===== src/rtl/arb_types.sv =====
// Shared types for the memory line-port arbiter.
//   arb_state_t : arbiter FSM state
//   grant_t     : which cache received the most recent grant (round-robin memory)
package arb_types;

    typedef enum logic [1:0] {
        IDLE,
        SERVE_I,
        SERVE_D
    } arb_state_t;

    typedef enum logic {
        GRANT_I,
        GRANT_D
    } grant_t;

endpackage


===== src/rtl/mem_port_arbiter.sv =====
// Shares one physical-memory line port between the instruction cache (I) and
// the data cache (D). One line transaction is granted at a time. The grantee's
// command, aligned address and write line are latched at grant and drive the
// memory side for the whole transaction. Simultaneous requests are resolved
// round-robin against the previous grantee.
//
// Ports
//   clk, rst                 clock, asynchronous active-high reset
//   i_read, i_addr           I-cache line read request (held until i_resp)
//   i_rdata, i_resp          I-cache return line and one-cycle completion pulse
//   d_read, d_write, d_addr  D-cache read / writeback request (held until d_resp)
//   d_wdata                  D-cache writeback line
//   d_rdata, d_resp          D-cache return line and one-cycle completion pulse
//   mem_read, mem_write      line command to the cacheline adaptor
//   mem_addr, mem_wdata      line-aligned address and write line to the adaptor
//   mem_rdata, mem_resp      adaptor return line and one-cycle completion
//
// state   | meaning
// --------+-----------------------------------------------------------
// IDLE    | no transaction; arbitrate, latch grantee command on grant
// SERVE_I | I-cache line read in flight; wait for mem_resp
// SERVE_D | D-cache read or writeback in flight; wait for mem_resp
module mem_port_arbiter
    import arb_types::*;
#(
    parameter int LINE_W = 256,
    parameter int ADDR_W = 32,
    parameter int OFF_W  = 5
) (
    input  logic              clk,
    input  logic              rst,

    input  logic              i_read,
    input  logic [ADDR_W-1:0] i_addr,
    output logic [LINE_W-1:0] i_rdata,
    output logic              i_resp,

    input  logic              d_read,
    input  logic              d_write,
    input  logic [ADDR_W-1:0] d_addr,
    input  logic [LINE_W-1:0] d_wdata,
    output logic [LINE_W-1:0] d_rdata,
    output logic              d_resp,

    output logic              mem_read,
    output logic              mem_write,
    output logic [ADDR_W-1:0] mem_addr,
    output logic [LINE_W-1:0] mem_wdata,
    input  logic [LINE_W-1:0] mem_rdata,
    input  logic              mem_resp
);

    // Clears the line-offset bits so the adaptor always sees a line address.
    localparam logic [ADDR_W-1:0] ALIGN_MASK = {ADDR_W{1'b1}} << OFF_W;

    arb_state_t        state_q, state_d;
    grant_t            last_grant_q, last_grant_d;
    logic              cmd_rd_q, cmd_rd_d;
    logic              cmd_wr_q, cmd_wr_d;
    logic [ADDR_W-1:0] addr_q, addr_d;
    logic [LINE_W-1:0] wdata_q, wdata_d;

    logic i_req;
    logic d_req;
    logic pick_d;

    assign i_req  = i_read;
    assign d_req  = d_read | d_write;
    // D wins when it is alone, or on a tie when I was granted last.
    assign pick_d = d_req & (~i_req | (last_grant_q == GRANT_I));

    always_comb begin
        state_d      = state_q;
        last_grant_d = last_grant_q;
        cmd_rd_d     = cmd_rd_q;
        cmd_wr_d     = cmd_wr_q;
        addr_d       = addr_q;
        wdata_d      = wdata_q;

        case (state_q)
            IDLE: begin
                if (pick_d) begin
                    state_d      = SERVE_D;
                    last_grant_d = GRANT_D;
                    // A simultaneous read+write from D is resolved as a write.
                    cmd_wr_d     = d_write;
                    cmd_rd_d     = d_read & ~d_write;
                    addr_d       = d_addr & ALIGN_MASK;
                    wdata_d      = d_wdata;
                end else if (i_req) begin
                    state_d      = SERVE_I;
                    last_grant_d = GRANT_I;
                    cmd_rd_d     = 1'b1;
                    cmd_wr_d     = 1'b0;
                    addr_d       = i_addr & ALIGN_MASK;
                    wdata_d      = '0;
                end
            end
            SERVE_I, SERVE_D: begin
                // Returning to IDLE forces one idle cycle between transactions,
                // giving the finished requester time to drop its request.
                if (mem_resp) begin
                    state_d  = IDLE;
                    cmd_rd_d = 1'b0;
                    cmd_wr_d = 1'b0;
                end
            end
            default: begin
                state_d  = IDLE;
                cmd_rd_d = 1'b0;
                cmd_wr_d = 1'b0;
            end
        endcase
    end

    always_ff @(posedge clk or posedge rst) begin
        if (rst) begin
            state_q      <= IDLE;
            last_grant_q <= GRANT_I;
            cmd_rd_q     <= 1'b0;
            cmd_wr_q     <= 1'b0;
            addr_q       <= '0;
            wdata_q      <= '0;
        end else begin
            state_q      <= state_d;
            last_grant_q <= last_grant_d;
            cmd_rd_q     <= cmd_rd_d;
            cmd_wr_q     <= cmd_wr_d;
            addr_q       <= addr_d;
            wdata_q      <= wdata_d;
        end
    end

    assign mem_read  = cmd_rd_q;
    assign mem_write = cmd_wr_q;
    assign mem_addr  = addr_q;
    assign mem_wdata = wdata_q;

    // Completion is passed straight through in the mem_resp cycle; a
    // mem_resp seen in IDLE matches neither state and is dropped.
    assign i_resp  = (state_q == SERVE_I) & mem_resp;
    assign d_resp  = (state_q == SERVE_D) & mem_resp;
    assign i_rdata = i_resp ? mem_rdata : '0;
    assign d_rdata = d_resp ? mem_rdata : '0;

endmodule

===== config.mk =====
export PLATFORM = asap7
export DESIGN_NAME = mem_port_arbiter
export DESIGN_NICKNAME = d
export VERILOG_FILES = /design/src/rtl/arb_types.sv /design/src/rtl/mem_port_arbiter.sv
export SDC_FILE = /design/constraint.sdc
export NUM_CORES = 1
export LEC_CHECK = 0
export BUFFER_PORTS_ARGS = -buffer_cell BUFx3_ASAP7_75t_R
export CAP_MARGIN = 25
export CELL_PAD_IN_SITES_DETAIL_PLACEMENT = 0
export CELL_PAD_IN_SITES_GLOBAL_PLACEMENT = 1
export CORE_AREA = 1 1 46.1 46.3
export CORNER = TC
export DETAILED_ROUTE_END_ITERATION = 12
export DIE_AREA = 0 0 47.1 47.3
export PLACE_DENSITY_LB_ADDON = 0.1
export SLEW_MARGIN = 5
export SYNTH_ARGS = -nofsm -noshare
export SYNTH_HDL_FRONTEND = slang
export SYNTH_SLANG_ARGS = --single-unit

===== constraint.sdc =====
# times in ps, capacitances in fF
create_clock -name clk -period 2040 [get_ports clk]
set_input_delay 204 -clock clk [delete_from_list [all_inputs] [get_ports clk]]
set_output_delay 204 -clock clk [all_outputs]
set_load 5 [all_outputs]

======== Word-level counts from Yosys, hierarchy flattened ========
Index checks and enable logic that the tools add are counted.
storage, ports and cells
  register bits after elaboration ......... 293
  latch bits .............................. 0
  memory bits (writable) .................. 0
  ROM bits ................................ 0
  input bits .............................. 582
  output and inout bits ................... 804
  logic and storage cells ................. 42
  memories kept ........................... 0
cells by class
  add/sub/neg operators ................... 0
  multipliers ............................. 0
  div/mod/pow operators ................... 0
  magnitude comparators ................... 0
  equal/unequal tests ..................... 4
  shift-type cells ........................ 0
  muxes and demuxes ....................... 18
  bitwise operators ....................... 9
  reductions and logical operators ........ 5
operator list
  kind                                                                   count
  256-bit 2-to-1 mux                                                     4
  32-bit 2-to-1 mux                                                      2
  1-bit 2-to-1 mux                                                       6
  2-bit 2-to-1 mux                                                       3
  1-bit bitwise AND                                                      4
  1-bit case mux with 2 select lines                                     2
  2-bit case mux with 2 select lines                                     1
  2-bit AND reduction                                                    2
  3-bit != test, second input constant                                   1
  1-bit NOT                                                              3
  2-bit by 1-bit equality test with 1-bit output, second input constant  1
  2-bit equality test, second input constant                             1
  2-bit logical NOT                                                      1
  2-bit != test, second input constant                                   1
  1-bit OR                                                               2
  2-bit nonzero test                                                     1
  2-bit OR reduction                                                     1

======== Longest topological paths before layout ========
Gate-level depths: netlist of the first run.
  word-level depth ........................ 5
  depth in mapped cells ................... 6
  mapped depth without buffers ............ 4

======== Worst setup path before layout of the first run ========
Ideal clock, no wire load.
  kind .................................... input-to-output
  start ................................... input mem_resp
  end ..................................... output i_rdata[100]
  arrival ................................. 335.6 ps
  data required time ...................... 1836.0 ps
  setup slack ............................. 1500.4 ps
  stages .................................. 4
  buffers on the path ..................... 2
  path through ............................ AND3x1 -> BUFx2 -> BUFx2 -> AND2x2
between the ends
  cells in the longest elaborated chain, start to end .. 2
RTL lines
  item                RTL line                 source
  start: declaration  mem_port_arbiter.sv:50   input logic mem_resp
  1-bit bitwise AND   mem_port_arbiter.sv:141  assign i_resp = (state_q == SERVE_I) & mem_resp;
  256-bit 2-to-1 mux  mem_port_arbiter.sv:143  assign i_rdata = i_resp ? mem_rdata : '0;
  end: declaration    mem_port_arbiter.sv:35   output logic [LINE_W-1:0] i_rdata,
No other way between the ends.

======== Final worst setup path of the first run ========
  start ................................... input mem_resp
  end ..................................... output d_rdata[163]
between the ends
  cells in the longest elaborated chain, start to end .. 2
RTL lines
  item                RTL line                 source
  1-bit bitwise AND   mem_port_arbiter.sv:142  assign d_resp = (state_q == SERVE_D) & mem_resp;
  256-bit 2-to-1 mux  mem_port_arbiter.sv:144  assign d_rdata = d_resp ? mem_rdata : '0;
  end: declaration    mem_port_arbiter.sv:42   output logic [LINE_W-1:0] d_rdata,
No other way between the ends.

==> qor.yml, run 1 <==
critical_path:
  r2r_start: "last_grant_q"
  crit_top_cell: "BUFx3"
  cp_slowest_cell: "BUFx3"
  reg2reg_slack_ps: 1519
  worstReg2RegEnd: "mem_wdata[65]"
  cp-start-kind: "primary input"
  critical_path_class: "primary input to output port"
  crit_path_end: "d_rdata[163]"
  max_stage_delay_ps: 91
  ff2ff_path_depth: 7
  path_buf_inv: 6
  critPathMaxFanout: 85
  cp.required_ps: 1836
  crit_arrival_ps: 613
  path_cells: "BUFx3 -> AND3x1 -> BUFx3 -> BUFx3 -> BUFx6f -> BUFx24 -> AND2x2 -> BUFx3"
  endpoint_kind: "output port"
  crit_start: "mem_resp"
  crit_family: "buffers and inverters"
  crit_cells: 8
placed_design:
  hpwl_um: 13800
  gp_congestion: 0.615
  pre_cts_ws_ps: 1203
  port-buffer-count: 1370
  place_area_sq_um: 360
global_route:
  grt_max_degree: 132
  grt_pass1_wl_um: 20200
  gr-total-overflow: 0
  grt_pass1_vias: 20400
  grt_usage_pct: 8.35
timing:
  clock.fmax_mhz: 1220
  grt_setup_unrepaired: "no"
  clock_skew_ps: 7.23
  slew_viol_final: 0
  hold_ws_ps: 70.3
  setup-tns-final_ps: 0
  postLayoutSetupSlackWorst_ps: 1223
  worstMarginPinSlew_ps: 242
  relSlewSlack_pct: 24.3
  hold_viol: 0
  min_period_ps: 817
  finalSetupViolCount: 0
  fin_crit_sh_pct: 40.0
layout:
  n_antenna_cell: 0
  finish.utilization_pct: 18.4
  layout-drive-gt1-share_pct: 62.7
  fin_nets: 3765
  area_growth_pct: 67.7
  fin_area_sq_um: 373
floorplanning:
  ioPinCount: 1386
  die_y_um: 47.3
  rows: 167
  start_util_pct: 11.0
  coreArea_sq_mm: 0.00203
  die-area_sq_mm: 0.00223
  die_w_um: 47.1
routing:
  viasPerCell: 6.14
  drt_iter0_drc: 328
  wl_per_cell_um: 4.53
  vias: 22200
  antenna_left: 0
  wirelength_um: 16400
  post-route-drc-count: 0
  drt_first_pass_iters: 4
clock_network:
  htreeDepth: 1
  cts_root_buf: "BUFx16f"
  cts.clk_slew.worst_paths_ps: 14
  clock_latency_ps: 82
  numCtsBuffers: 21
  cts_tree: "built"
  cts_sinks: 288
  cts_setup_buffers: 0
  cts_resized: 0
  cts_hold_buffers: 0
  cts_buffer_depth: 3
logic_synthesis:
  synth.cell_area_sq_um: 223
  synth-seq-cells: 288
  yosys.area.top_type_share_pct: 49.0
  synth_adder_area_share_pct: 0.0589
  post-synth-top-area-cell: "DFFASRHQNx1"
  synth_xor_area_share_pct: 0
  synthTopCellsByArea: "DFFASRHQNx1 49%, AND2x2 20%, AO22x1 15%"
  synth-simple-area-share_pct: 21.5
  synth-compound-area-share_pct: 19.2
  syn_area_per_cell_sq_um: 0.138
  yosysSeqAreaShare_pct: 49.0
  yosys_warnings: 1
  synth_comb_area_leader: "simple AND/OR/NAND/NOR gates"
  syn_inst: 1610
  post_synth_num_cell_types: 19
hold_path:
  worstHoldPathType: "register to register"
  hp-start: "mem_read"
pwr:
  powerDensity_mw_per_mm2: 3020
  ir_drop_v: 0.000663
  p_leak_nw: 360
run_status:
  status: "complete, no violations"
flow_run:
  drv_cap: 0
[where the power goes]
group / switching [W] / internal, W
clock network: 0.0000701 / 0.000114
logic: 0.000399 / 0.000267
registers: 0.0000267 / 0.000251
total: 0.000496 / 0.000632
[cell type report]
| type | count | area (sq um) |
|---|---|---|
| Multi-Input combinational cell | 894 | 90.8 |
| Timing Repair Buffer | 1394 | 125 |
| Tie cell | 293 | 12.8 |
| Clock inverter | 4 | 0.627 |
| Tap cell | 418 | 12.2 |
| Sequential cell | 288 | 109 |
| Fill cell | 8951 | 1660 |
| Clock buffer | 31 | 10.4 |
| Inverter | 291 | 12.8 |
[per-stage QoR]
step | std cells | power [W]
2_1_floorplan | 1901 | 0.000699
3_3_place_gp | 3571 | 0.000959
3_5_place_dp | 3573 | 0.000957
4_1_cts | 3608 | 0.00115
5_1_grt | 3613 | 0.00118
6_report | 3613 | 0.00113
[synthesized netlist by cell type (all sizes together)]
cell,count
INV,291
OA211,27
NAND2,27
AND3,3
DFFASRHQN,288
OA21,30
AO21,28
AO22,256
TIELO,1
MAJ,1
OR2,2
OR3,1
BUF,135
NOR2,1
TIEHI,1
AO32,1
AND2,513
OAI21,4
[flip-flops by register name (all words and copies together) (netlist names)]
signal,count
mem_wdata,256
mem_addr,27
state_q,2
last_grant_q,1
mem_read,1
mem_write,1
[how the worst min path moves through the flow]
stage / endpoint / slack [ps] / depth (start not counted)
after floorplan: mem_read / 66 / 2
after CTS: mem_read / 70 / 2
after global placement: mem_read / 70 / 2
after global routing: mem_wdata[101] / 72 / 2
after detailed placement: mem_read / 68 / 2
final: mem_read / 70 / 2
[cells in the final DEF, fill, tap and decap left out, types with 3 or more instances in the layout]
cell,count
AND3x1,3
BUFx3,1379
AO22x1,256
BUFx16f,5
BUFx6f,8
DFFASRHQNx1,288
NAND2x1,27
AND2x2,513
BUFx10,3
OAI21x1,4
BUFx8,4
TIELOx1,5
AO21x1,28
BUFx2,3
INVx1,290
TIEHIx1,288
OA211x2,27
BUFx24,23
OA21x2,30
[cells by family after synthesis]
group | Yosys count
other cells | 2
compound gates | 346
buf+inv | 426
fa+ha+maj | 1
flops | 288
simple gates | 547
[layer usage]
layer	part of all wire [%]	routed length (um)	vias up	global-route usage (%)
M7	0	0	-	0
M6	0	0	0	0
M5	16	2580	2	7.46
M4	16	2550	828	6.66
M3	40	6480	1790	14.6
M2	29	4750	11700	13.3
M1	-	-	7901	-
[worst register-to-register path, delay by kind of cell (launching register included)]
kind | cells | stage delay (ps)
buffers and inverters | 4 | 228
DFF | 1 | 140
AOI/OAI and AO/OA | 2 | 105
and+or+nand+nor | 1 | 39
No activity file was read; power rests on OpenSTA's default activity.
==> run 2: changes to the inputs <==
- CORE_AREA: 1 1 46.1 46.3 -> 1 1 46.2 46.4
- DIE_AREA: 0 0 47.1 47.3 -> 0 0 47.2 47.4
- clock period: 2040 -> 760 ps (I/O delays scaled with it)
==> run 2 against run 1 <==
Clock power grew to 2.7 times the previous value. Critical path type is now register to output port. Largest cell class unchanged. Sequential power grew to 2.7 times the previous value. Critical endpoint is now d_rdata[46]. Total power grew to 2.7 times the previous value. Routed wire length grew 14%. Combinational power grew to 2.7 times the previous value. Critical path depth shrank 3. Utilization grew 0.68 points. Worst hold slack lost 60 ps. Worst setup slack lost 990 ps. Sequential cell count is the same. Cell count grew 6.1%. First-iteration DRC count shrank 30%.
==> qor.yml, run 2 (synthesized netlist as in run 1, its figures left out) <==
timing:
  clock_skew_ps: 5.22
  finalSetupViolCount: 0
  setup-tns-final_ps: 0
  worstMarginPinSlew_ps: 250
  relSlewSlack_pct: 21.9
  fin_crit_sh_pct: 69.2
  grt_setup_unrepaired: "no"
  min_period_ps: 526
  clock.fmax_mhz: 1900
  hold_viol: 0
  slew_viol_final: 0
routing:
  dr.max_layer_used: "M7"
  drt_iter0_drc: 231
  m4_length_um: 2530
  post-route-drc-count: 0
  viasPerCell: 6.22
  vias: 23800
  antenna_left: 0
  wirelength_m2_um: 5900
  drt_first_pass_iters: 5
  wirelength_um: 18600
  wl_m3_um: 7520
  wl_per_cell_um: 4.85
clock_network:
  cts.clk_slew.worst_paths_ps: 16
  htreeDepth: 1
  cts_buffer_depth: 3
  cts_sinks: 288
  clock_latency_ps: 81
  cts_tree: "built"
  numCtsBuffers: 21
  cts_resized: 0
  cts_root_buf: "BUFx16f"
layout:
  finish.utilization_pct: 19.1
  largest_register_ff_count: 256
  fin_nets: 3983
  area_growth_pct: 74.3
  layout-drive-gt1-share_pct: 65.1
  final_cell_mix: "1384 x BUFx3, 513 x AND2x2, 290 x INVx1"
  layout_commonest_cell: "BUFx3"
  n_antenna_cell: 0
critical_path:
  reg2reg_slack_ps: 292
  cp-start-kind: "register"
  ff2ff_path_depth: 6
  cp.required_ps: 684
  crit_arrival_ps: 450
  worstReg2RegEnd: "mem_wdata[44]"
  endpoint_kind: "output port"
  critical_path_class: "register to output port"
  critPathMaxFanout: 107
  r2r_start: "state_q[1]"
placed_design:
  gp_congestion: 0.656
  hpwl_um: 16000
  port-buffer-count: 1370
hold_path:
  worstHoldPathType: "primary input to register"
  min_path_cells: 2
  hold_path_end: "mem_wdata[55]"
  hp-start: "d_wdata[55]"
floorplanning:
  ioPinCount: 1386
  die-area_sq_mm: 0.00224
  die_w_um: 47.2
  coreArea_sq_mm: 0.00204
  start_util_pct: 10.9
  die_y_um: 47.4
  rows: 167
pwr:
  p_leak_nw: 372
  ir_drop_v: 0.00268
  powerDensity_mw_per_mm2: 7890
run_status:
  status: "complete, no violations"
global_route:
  grt_pass1_wl_um: 22800
  grt_max_degree: 163
  grt_usage_pct: 9.48
  grt_pass1_vias: 21600
  gr-total-overflow: 0
flow_run:
  drv_cap: 0
run 2: cell types whose count changed in the layout (fill, tap and decap cells not counted), sizes merged:
cell and delta:
BUF +217, INV +4
run 2: what timing repair did:
| item | CTS | global route |
|---|---|---|
| endpoints found under the hold margin | 237 | 0 |
| hold buffers | 217 | 0 |
| setup buffers | 0 | 0 |
run 2: final cells by class:
class / count / area (sq um)
Clock buffer: 30 / 10.2
Multi-Input combinational cell: 894 / 90.8
Tap cell: 418 / 12.2
Inverter: 291 / 12.8
Timing Repair Buffer: 1612 / 139
Fill cell: 9016 / 1650
Clock inverter: 8 / 0.962
Tie cell: 293 / 12.8
Sequential cell: 288 / 109
run 2: critical path, cell delays in order, from the launching register on:
cell and delay, ps:
DFFASRHQNx1 68, INVx1 23, AND3x1 66, BUFx6f 53
AND2x2 49, BUFx3 28
run 2: power breakdown:
group / leakage, nW / internal, W / switching, W / total (W)
clock: 17.2 / 0.000303 / 0.000193 / 0.000496
combinational: 307 / 0.000721 / 0.00111 / 0.00183
sequential: 47.3 / 0.000674 / 0.0000654 / 0.000740
total: 372 / 0.00170 / 0.00137 / 0.00306
run 2: stage by stage:
stage	cells	hold WS [ps]	total power, W	worst slack [ps]	area [sq um]
3_5_place_dp	3577	70.0	0.00258	271	360
2_1_floorplan	1901	65.8	0.00187	294	235
5_1_grt	3834	2.23	0.00319	210	388
3_3_place_gp	3577	70.3	0.00259	274	360
6_report	3834	9.86	0.00306	234	388
4_1_cts	3832	0.222	0.00311	236	387
run 2: worst max-delay path by stage:
stage               start            end  slack [ps]  depth (start not counted)
3_3_place_gp      d_write  mem_wdata[35]         274                          6
3_5_place_dp      d_write  mem_wdata[48]         271                          6
5_1_grt        state_q[1]    d_rdata[46]         210                          5
2_1_floorplan         rst   last_grant_q         294                          1
6_report       state_q[1]    d_rdata[46]         234                          5
4_1_cts        state_q[1]    d_rdata[46]         236                          5
run 2: layer usage:
layer / track usage (%) / vias up
M1: - / 8340
M2: 16.5 / 12700
M3: 16.6 / 1887
M4: 6.61 / 830
M5: 7.54 / 28
M6: 0.105 / 26
M7: 0.279 / -
